[src/rtl/mem_bus_responder_if.sv]
// ---------------------------------------------------------------------------
// mem_bus_responder_if
// Request/response bus between the core's memory initiator (master) and the
// memory-side responder (slave).
//
// Parameters
//   ADDR_W        byte-address width
// Signals
//   req_valid     request present                      (master -> slave)
//   req_ready     responder can accept a request       (slave  -> master)
//   req_write     1 = store, 0 = load                  (master -> slave)
//   req_size      0 = byte, 1 = half, 2 = word, 3 = reserved
//   req_unsigned  load: 1 = zero-extend, 0 = sign-extend
//   req_addr      byte address of the lowest byte
//   req_wdata     store data, low 8/16/32 bits used
//   resp_valid    response present                     (slave  -> master)
//   resp_ready    initiator consumes the response      (master -> slave)
//   resp_rdata    extended load data, 0 for stores and errors
//   resp_err      request rejected, no RAM access made
// ---------------------------------------------------------------------------
interface mem_bus_responder_if #(
  parameter int ADDR_W = 16
);

  logic              req_valid;
  logic              req_ready;
  logic              req_write;
  logic [1:0]        req_size;
  logic              req_unsigned;
  logic [ADDR_W-1:0] req_addr;
  logic [31:0]       req_wdata;
  logic              resp_valid;
  logic              resp_ready;
  logic [31:0]       resp_rdata;
  logic              resp_err;

  modport master (
    output req_valid, req_write, req_size, req_unsigned, req_addr, req_wdata,
    output resp_ready,
    input  req_ready, resp_valid, resp_rdata, resp_err
  );

  modport slave (
    input  req_valid, req_write, req_size, req_unsigned, req_addr, req_wdata,
    input  resp_ready,
    output req_ready, resp_valid, resp_rdata, resp_err
  );

endinterface

[src/rtl/mem_bus_responder.sv]
// ---------------------------------------------------------------------------
// mem_bus_responder
// Memory-side responder for the core's load/store requests. Accepts one
// byte/half/word request at a time, serialises it into little-endian byte
// accesses on an 8-bit synchronous RAM port, and returns load data zero- or
// sign-extended to 32 bits together with an error flag.
//
// Parameters
//   ADDR_W        byte-address width; addresses wrap mod 2**ADDR_W
// Ports
//   clk           rising-edge clock
//   rst_n         asynchronous active-low reset
//   bus           mem_bus_responder_if.slave request/response bus
//   ram_addr_o    byte address to RAM
//   ram_we_o      RAM byte write strobe
//   ram_wdata_o   RAM write byte
//   ram_rdata_i   RAM read byte, valid one cycle after ram_addr_o (we = 0)
//
// Configuration
//   MEM_RESP_MISALIGN_TRAP_EN  when defined, misaligned half/word requests are
//                              rejected with resp_err and make no RAM access.
//                              When undefined they proceed byte by byte.
// ---------------------------------------------------------------------------
module mem_bus_responder #(
  parameter int ADDR_W = 16
) (
  input  logic              clk,
  input  logic              rst_n,
  mem_bus_responder_if.slave bus,
  output logic [ADDR_W-1:0] ram_addr_o,
  output logic              ram_we_o,
  output logic [7:0]        ram_wdata_o,
  input  logic [7:0]        ram_rdata_i
);

  typedef enum logic [1:0] {
    IDLE  = 2'd0,
    WRITE = 2'd1,
    READ  = 2'd2,
    RESP  = 2'd3
  } state_e;

  state_e            state_q, state_d;
  logic [2:0]        idx_q, idx_d;       // byte index within the transfer
  logic [ADDR_W-1:0] addr_q, addr_d;
  logic [1:0]        size_q, size_d;
  logic              uns_q, uns_d;
  logic [31:0]       wdata_q, wdata_d;
  logic [31:0]       data_q, data_d;     // assembled load bytes, LSB first
  logic              err_q, err_d;

  logic [2:0]        num_bytes;
  logic [1:0]        cap_sel;
  logic [2:0]        ram_ptr;
  logic              misalign;

  assign num_bytes = (size_q == 2'd0) ? 3'd1 :
                     (size_q == 2'd1) ? 3'd2 : 3'd4;

  // Read capture lags the address by one cycle, so cycle k stores byte k-1.
  assign cap_sel = 2'(idx_q - 3'd1);

`ifdef MEM_RESP_MISALIGN_TRAP_EN
  assign misalign = ((bus.req_size == 2'd1) && bus.req_addr[0]) ||
                    ((bus.req_size == 2'd2) && (bus.req_addr[1:0] != 2'b00));
`else
  assign misalign = 1'b0;
`endif

  // -------------------------------------------------------------------------
  // State and datapath registers
  // -------------------------------------------------------------------------
  // NOTE: sequential state uses non-blocking assignments so every register
  // samples the pre-edge value of every other register.
  always_ff @(posedge clk or negedge rst_n) begin
    if (!rst_n) begin
      state_q <= IDLE;
      idx_q   <= '0;
      addr_q  <= '0;
      size_q  <= '0;
      uns_q   <= 1'b0;
      wdata_q <= '0;
      data_q  <= '0;
      err_q   <= 1'b0;
    end else begin
      state_q <= state_d;
      idx_q   <= idx_d;
      addr_q  <= addr_d;
      size_q  <= size_d;
      uns_q   <= uns_d;
      wdata_q <= wdata_d;
      data_q  <= data_d;
      err_q   <= err_d;
    end
  end

  // -------------------------------------------------------------------------
  // Next-state logic
  // -------------------------------------------------------------------------
  // NOTE: every variable gets a hold-value default first, so no path through
  // the case leaves one unassigned and no latch is inferred.
  always_comb begin
    state_d = state_q;
    idx_d   = idx_q;
    addr_d  = addr_q;
    size_d  = size_q;
    uns_d   = uns_q;
    wdata_d = wdata_q;
    data_d  = data_q;
    err_d   = err_q;

    unique case (state_q)
      IDLE: begin
        if (bus.req_valid) begin
          addr_d  = bus.req_addr;
          size_d  = bus.req_size;
          uns_d   = bus.req_unsigned;
          wdata_d = bus.req_wdata;
          data_d  = '0;
          idx_d   = '0;
          if ((bus.req_size == 2'd3) || misalign) begin
            err_d   = 1'b1;
            state_d = RESP;
          end else begin
            err_d   = 1'b0;
            state_d = bus.req_write ? WRITE : READ;
          end
        end
      end

      WRITE: begin
        if (idx_q == num_bytes - 3'd1) begin
          state_d = RESP;
        end else begin
          idx_d = idx_q + 3'd1;
        end
      end

      READ: begin
        if (idx_q != 3'd0) begin
          data_d[{cap_sel, 3'b000} +: 8] = ram_rdata_i;
        end
        if (idx_q == num_bytes) begin
          state_d = RESP;
        end else begin
          idx_d = idx_q + 3'd1;
        end
      end

      RESP: begin
        if (bus.resp_ready) begin
          state_d = IDLE;
        end
      end

      default: state_d = IDLE;
    endcase
  end

  // -------------------------------------------------------------------------
  // Outputs, all decoded from the registered state so reset clears them
  // (including ram_we_o) without waiting for a clock edge.
  // -------------------------------------------------------------------------
  always_comb begin
    bus.req_ready  = (state_q == IDLE);
    bus.resp_valid = (state_q == RESP);
    bus.resp_err   = (state_q == RESP) && err_q;
    bus.resp_rdata = '0;
    ram_we_o       = (state_q == WRITE);
    ram_addr_o     = '0;
    ram_wdata_o    = '0;
    ram_ptr        = idx_q;

    // The last read cycle only captures, so the address stays on byte n-1.
    if ((state_q == READ) && (idx_q == num_bytes)) begin
      ram_ptr = idx_q - 3'd1;
    end

    if ((state_q == WRITE) || (state_q == READ)) begin
      ram_addr_o = addr_q + ADDR_W'(ram_ptr);
    end

    if (state_q == WRITE) begin
      ram_wdata_o = wdata_q[{idx_q[1:0], 3'b000} +: 8];
    end

    // data_q is zero for stores and rejected requests, so the extension
    // below yields 0 for them as well.
    if (state_q == RESP) begin
      unique case (size_q)
        2'd0:    bus.resp_rdata = uns_q ? {24'h0, data_q[7:0]}
                                        : {{24{data_q[7]}}, data_q[7:0]};
        2'd1:    bus.resp_rdata = uns_q ? {16'h0, data_q[15:0]}
                                        : {{16{data_q[15]}}, data_q[15:0]};
        default: bus.resp_rdata = data_q;
      endcase
    end
  end

endmodule

[src/flat_wrapper.sv]
// flat-port wrapper written by rule: the top's interface ports become plain ports
module mem_bus_responder_flat 
#(
  parameter int ADDR_W = 16
)
  (clk, rst_n, ram_addr_o, ram_we_o, ram_wdata_o, ram_rdata_i, bus_req_valid, bus_req_write, bus_req_size, bus_req_unsigned, bus_req_addr, bus_req_wdata, bus_resp_ready, bus_req_ready, bus_resp_valid, bus_resp_rdata, bus_resp_err);
  mem_bus_responder_if #(.ADDR_W(ADDR_W)) bus_i ();
  input  logic clk;
  input  logic rst_n;
  output logic [ADDR_W-1:0] ram_addr_o;
  output logic ram_we_o;
  output logic [7:0] ram_wdata_o;
  input  logic [7:0] ram_rdata_i;
  input wire logic [$bits(bus_i.req_valid)-1:0] bus_req_valid;
  input wire logic [$bits(bus_i.req_write)-1:0] bus_req_write;
  input wire logic [$bits(bus_i.req_size)-1:0] bus_req_size;
  input wire logic [$bits(bus_i.req_unsigned)-1:0] bus_req_unsigned;
  input wire logic [$bits(bus_i.req_addr)-1:0] bus_req_addr;
  input wire logic [$bits(bus_i.req_wdata)-1:0] bus_req_wdata;
  input wire logic [$bits(bus_i.resp_ready)-1:0] bus_resp_ready;
  output wire logic [$bits(bus_i.req_ready)-1:0] bus_req_ready;
  output wire logic [$bits(bus_i.resp_valid)-1:0] bus_resp_valid;
  output wire logic [$bits(bus_i.resp_rdata)-1:0] bus_resp_rdata;
  output wire logic [$bits(bus_i.resp_err)-1:0] bus_resp_err;
  assign bus_i.req_valid = bus_req_valid;
  assign bus_i.req_write = bus_req_write;
  assign bus_i.req_size = bus_req_size;
  assign bus_i.req_unsigned = bus_req_unsigned;
  assign bus_i.req_addr = bus_req_addr;
  assign bus_i.req_wdata = bus_req_wdata;
  assign bus_i.resp_ready = bus_resp_ready;
  assign bus_req_ready = bus_i.req_ready;
  assign bus_resp_valid = bus_i.resp_valid;
  assign bus_resp_rdata = bus_i.resp_rdata;
  assign bus_resp_err = bus_i.resp_err;
  mem_bus_responder #(.ADDR_W(ADDR_W)) u_core (.clk(clk), .rst_n(rst_n), .bus(bus_i), .ram_addr_o(ram_addr_o), .ram_we_o(ram_we_o), .ram_wdata_o(ram_wdata_o), .ram_rdata_i(ram_rdata_i));
endmodule
[config.mk]
export PLATFORM = asap7
export DESIGN_NAME = mem_bus_responder_flat
export DESIGN_NICKNAME = d
export VERILOG_FILES = /design/src/rtl/mem_bus_responder_if.sv /design/src/rtl/mem_bus_responder.sv /design/src/flat_wrapper.sv
export SDC_FILE = /design/constraint.sdc
export NUM_CORES = 1
export LEC_CHECK = 0
export BUFFER_PORTS_ARGS = -buffer_cell BUFx4_ASAP7_75t_R
export CAP_MARGIN = 20
export CORE_AREA = 1 1 12.9 13.1
export CORNER = BC
export CTS_CLUSTER_SIZE = 24
export DETAILED_ROUTE_END_ITERATION = 8
export DIE_AREA = 0 0 13.9 14.1
export GPL_TIMING_DRIVEN = 0
export HOLD_SLACK_MARGIN = 15.0
export PLACE_DENSITY_LB_ADDON = 0.25
export SYNTH_ARGS = -nofsm -noshare
export SYNTH_HDL_FRONTEND = slang
export SYNTH_SLANG_ARGS = --single-unit
[constraint.sdc]
# times in ps, capacitances in fF
create_clock -name clk -period 773 [get_ports clk]
set_clock_uncertainty 20 [all_clocks]
set_input_delay 0 -clock clk [delete_from_list [all_inputs] [get_ports clk]]
set_output_delay 0 -clock clk [all_outputs]
set_load 2 [all_outputs]
==> After elaboration in Yosys (flattened, before gate mapping) <==
Index checks and enable logic that the tools add are counted.
{ "totals": {"regBits": 89, "inputBits": 64, "output_inout_bits": 60, "wordCells": 67} }
{ "classes": {"addsub": 5, "eq_ne": 14, "shift": 3, "n_mux": 25, "reduce_logical": 12} }
{ "op_table": {"columns": ["op", "count"], "rows": [
  ["2-to-1 mux 32 bit", 5],
  ["case mux 32 bit (2 select lines)", 2],
  ["bitwise mux 32 bit", 1],
  ["variable shift 8 x 7 -> 32 bit, first input constant", 1],
  ["variable part select 32 x 6 -> 8 bit", 1],
  ["variable part select 8 x 7 -> 32 bit", 1],
  ["2-to-1 mux 3 bit", 6],
  ["adder 16 x 3 -> 16 bit", 1],
  ["2-to-1 mux 16 bit", 1],
  ["2-to-1 mux 2 bit", 6],
  ["case mux 3 bit (3 select lines)", 1],
  ["2-to-1 mux 8 bit", 1],
  ["inequality test 2 bit, second input constant", 4],
  ["case mux 2 bit (4 select lines)", 1],
  ["AND reduction 4 bit", 2],
  ["negator 5 -> 7 bit", 1],
  ["equality test 2 bit, second input constant", 3],
  ["equality test 3 bit", 2],
  ["inequality test 2 x 1 -> 1 bit, second input constant", 3],
  ["nonzero test 3 bit", 2],
  ["subtractor 3 x 1 -> 3 bit, second input constant", 2],
  ["equality test 2 x 1 -> 1 bit, second input constant", 2],
  ["zero test 2 bit", 2],
  ["adder 3 x 1 -> 3 bit, second input constant", 1],
  ["other kinds (6)", 7]
]} }

==> Longest topological paths before layout <==
{ "depth": {"word_depth": 8, "mapped_depth": 11, "ltp_nobuf": 10} }

==> Worst setup path after synthesis <==
Ideal clock, no wire load.
{ "synth_timing": {"kind": "register to output", "start": "register u_core.idx_q[1]", "end": "output port ram_addr_o[14]", "t_arrival_ps": 271.3, "t_required_ps": 753.0, "setup_slack_ps": 481.7, "path_stages_with_launch": 11, "n_path_buf": 0, "cell_sequence": "DFFASRHQNx1 -> INVx1 -> OR3x1 -> AOI211x1 -> XNOR2x2 -> INVx1 -> FAx1 -> MAJx2 -> OR4x1 -> XOR2x2 -> AND2x2"} }
{ "synth_via": {"elab_chain_cells": 5, "elab_cells_between_ends": 6, "classes_between": "2 x add/sub; 1 x eq/ne; 2 x mux; 1 x reduce/logical"} }
{ "synth_lines": {"columns": ["element", "line_no", "text"], "rows": [
  ["start: declaration", "mem_bus_responder.sv:44", "logic [2:0] idx_q, idx_d;"],
  ["start signal: assignment", "mem_bus_responder.sv:87", "idx_q <= idx_d;"],
  ["parallel branches: the longest is 2 deep, another holds subtractor 3 x 1 -> 3 bit", null, null],
  ["2-to-1 mux 3 bit (*)", "mem_bus_responder.sv:175", "if ((state_q == READ) && (idx_q == num_bytes)) begin"],
  ["adder 16 x 3 -> 16 bit (*)", "mem_bus_responder.sv:180", "ram_addr_o = addr_q + ADDR_W'(ram_ptr);"],
  ["2-to-1 mux 16 bit (*)", "mem_bus_responder.sv:179", "if ((state_q == WRITE) || (state_q == READ)) begin"],
  ["end: declaration", "flat_wrapper.sv:10", "output logic [ADDR_W-1:0] ram_addr_o;"]
]} }
Mark *: on every way between the ends.

==> Worst setup path after layout <==
Ends and elaborated chain as after synthesis.

==> results.txt <==
----------------------------------------------------
[Logic synthesis]
  Area share of xor/xnor cells in the synthesized design ... 2.12%
  Predominant post-synthesis flop cell ... DFFASRHQNx1
  Compound-Gate Fraction of Synth Area ... 23.9%
  Synth top area cells ... DFFASRHQNx1 45%, AO21x1 7.5%, NOR2x1 7.1%, AND2x2 5.4%, OA21x2 5.1%
  Seq/Total Area, Yosys ... 44.6%
  Fraction of the mapped netlist area in simple logic gates ... 21.2%
  Post-synthesis instance total ... 559
  Number of synthesized register bits ... 89
  Count of warnings emitted by yosys ... 1
  Largest family of logic cells by synthesized area ... compound AO/OA/AOI/OAI gates
  Post-synthesis average cell area ... 0.135 um^2
  Top cell type by total area after synthesis ... DFFASRHQNx1
  Adder and majority cell fraction of the synthesized area ... 0.443%
  Area of the mapped netlist ... 75.7 um^2
  Yosys cell types ... 35
  Area share of the leading cell type in the synthesized netlist ... 44.6%
  Asr flop ratio synth ... 100%

[Clock tree]
  Number of buffers inserted to repair setup after CTS ... 0
  CTS tree ... done
  CTS buffer count ... 9
  Clock edge transition at the registers on the reported setup and hold paths ... 20 ps
  H-Tree Level Count ... 3
  Clock insertion delay at the later pin of the skew report ... 51 ps
  Root buffer cell ... BUFx4
  Number of buffers on the longest clock path ... 2
  Clk sinks ... 89

[STA]
  Final Hold Violating Endpoints ... 0
  Clock period minus final worst setup slack ... 386 ps
  Setup repair after global routing missed its margin ... false
  Sum of negative setup slack ... 0 ps
  Worst hold slack ... 14.3 ps
  Number of setup violations in the final report ... 0
  Normalized max-slew margin ... 60.6%
  Share of the clock period used by the worst path after layout ... 49.9%
  Achievable clock frequency ... 2590 MHz
  Transition time at the pin with the least slew margin ... 126 ps
  Final Max Slew Viols ... 0

[Pwr]
  VDD IR max ... 2680 uV
  Leakage power summed over all cells ... 67.4 nW
  PwrDens ... 9730 nW/um^2
  Sum of internal, switching and leakage power ... 1.20 mW

[Global route]
  Global-route wire length before repair ... 3290 um
  Pin count of the biggest net entering global routing ... 90
  Residual overflow from global routing ... 0
  Total global routing track utilization ... 13.2%
  Number of global-route vias before repair ... 6828

[Min path]
  Class of the tightest hold or removal check ... in -> async

[Cells and area]
  Post-layout nets ... 1217
  Most common library cell in the layout ignoring fill and taps ... BUFx2
  Layout cell share with drive strength beyond 1 ... 58.3%
  Ant diodes ... 0
  Relative area change from synthesis to final layout ... 63.0%
  Most frequent cells in the layout ... 405 x BUFx2, 132 x BUFx4, 89 x DFFASRHQNx1, 89 x TIEHIx1, 66 x INVx1
  Finished layout cell area ... 123 um^2
  Number of inserted filler cells in the final layout ... 480

[Worst setup path]
  Critical Path Start Type ... flip-flop
  WS Path Type ... reg -> out
  Critical Path Fanout Max ... 7
  Endpoint class of the critical path ... primary output
  Data arrival, critical path ... 366 ps
  Req. time, crit path ... 753 ps

[Route]
  Iteration-0 DRC count of the detailed router ... 245
  DR vias ... 8722
  Length of the first detailed-routing pass in iterations ... 4
  DR vias/cell ... 7.01
  Avg WL per Cell ... 2.30 um
  Total DRC errors in the routed layout ... 0
  Remaining number of nets flagged by the antenna check after routing ... 0
  DRT Wirelength ... 2870 um

[Floorplan]
  Width of the die ... 13.9 um
  Starting Density ... 53.9%
  Core outline area ... 140 um^2
  Vertical die dimension ... 14.1 um
  Number of rows in the core area ... 44
  Total die area ... 196 um^2
  Number of top-level pins ... 124

[Placement]
  Final estimated routing congestion in global placement ... 0.559
  Detailed Place HPWL ... 1320 um
  Instance area after placement ... 94.7 um^2
  Count of buffers inserted at the top-level ports ... 123

[Job]
  Max_cap viols ... 0

[Run status]
  Outcome ... finished clean

----------------------------------------------------
==> kinds of logic after synthesis <==
| group | Yosys count |
|---|---|
| other | 1 |
| flip-flops | 89 |
| XOR/XNOR | 10 |
| adder cells (fa/ha/maj) | 2 |
| AO/OA/AOI/OAI | 174 |
| AND/OR/NAND/NOR | 178 |
| buffers and inverters | 105 |
==> where the power goes <==
part	switching [mW]	internal (mW)
Sequential	0.0718	0.276
Clock	0.0637	0.0402
Combinational	0.354	0.396
==> flip-flops by register name (all words and copies together), names as in the netlist <==
name,cells
u_core.state_q,2
u_core.addr_q,16
u_core.err_q,1
u_core.idx_q,3
u_core.wdata_q,32
u_core.uns_q,1
u_core.data_q,32
u_core.size_q,2
==> layout make-up <==
class / count / area, um^2 / share of cell area, %
Tap cell: 88 / 2.57 / 2.08
Sequential cell: 89 / 33.7 / 27.3
Timing Repair Buffer: 494 / 39.8 / 32.3
Multi-Input combinational cell: 364 / 36.0 / 29.2
Clock inverter: 2 / 0.175 / 0.142
Buffer: 37 / 2.87 / 2.33
Inverter: 68 / 3.02 / 2.45
Clock buffer: 13 / 1.31 / 1.06
Tie cell: 89 / 3.89 / 3.15
==> per-stage QoR <==
step	instances	worst slack, ps	util, %
floorplan	647	482	-
global placement	858	453	67.4
detailed placement	858	450	67.4
CTS	1050	396	77.6
global route	1244	379	87.8
finish	1244	387	87.8
==> routing by layer <==
layer	track usage [%]	vias to the layer above	wire (um)	share of wire, %
M5	3.96	2	195	6.8
M1	-	2989	-	-
M6	0	0	2	0.070
M7	0	-	0	0
M4	2.99	201	412	14
M3	29.3	1105	1550	54
M2	27.8	4425	702	24
==> Yosys cell counts, types with 2 or more instances <==
cell         number
INVx1            66
NAND2x1          22
NOR2x1           61
AND4x1            2
AO21x1           65
BUFx6f            2
OA211x2          22
AO32x1           33
XOR2x2            5
OR5x1             2
OAI21x1           9
DFFASRHQNx1      89
BUFx2            33
XNOR2x2           5
OR3x1            16
NAND3x1           2
AND3x1           14
OA21x2           38
OR2x2             5
AND2x2           47
AOI21x1           2
OR4x1             5
BUFx3             2
==> final timing paths <==
check / from / endpoint / slack, ps / depth (start not counted)
worst min register to register: u_core.data_q[6] / u_core.data_q[6] / 28 / 2
min in group clk: bus_req_wdata[1] / u_core.wdata_q[1] / 17 / 8
max in group asynchronous: rst_n / u_core.data_q[4] / 648 / 9
worst min-delay path: rst_n / u_core.addr_q[1] / 14 / 8
worst max-delay path: u_core.idx_q[1] / ram_addr_o[14] / 387 / 11
worst max register to register: u_core.size_q[0] / u_core.idx_q[2] / 504 / 9
==> worst max-delay path, stage by stage, from the launching register on <==
cell         delay (ps)
DFFASRHQNx1          57
INVx1                23
OR3x1                32
AOI211x1             15
XNOR2x2              29
INVx1                11
FAx1                 23
MAJx2                36
OR4x1                30
XOR2x2               25
AND2x2               14
BUFx4                18
==> what timing repair did <==
action / 4_1_cts / 5_1_grt
hold buffers: 177 / 194
endpoints found under the hold margin: 177 / 144
gates resized for setup: 0 / 0
setup endpoints to repair: 0 / 0
Power figures use the tool's default switching activity.
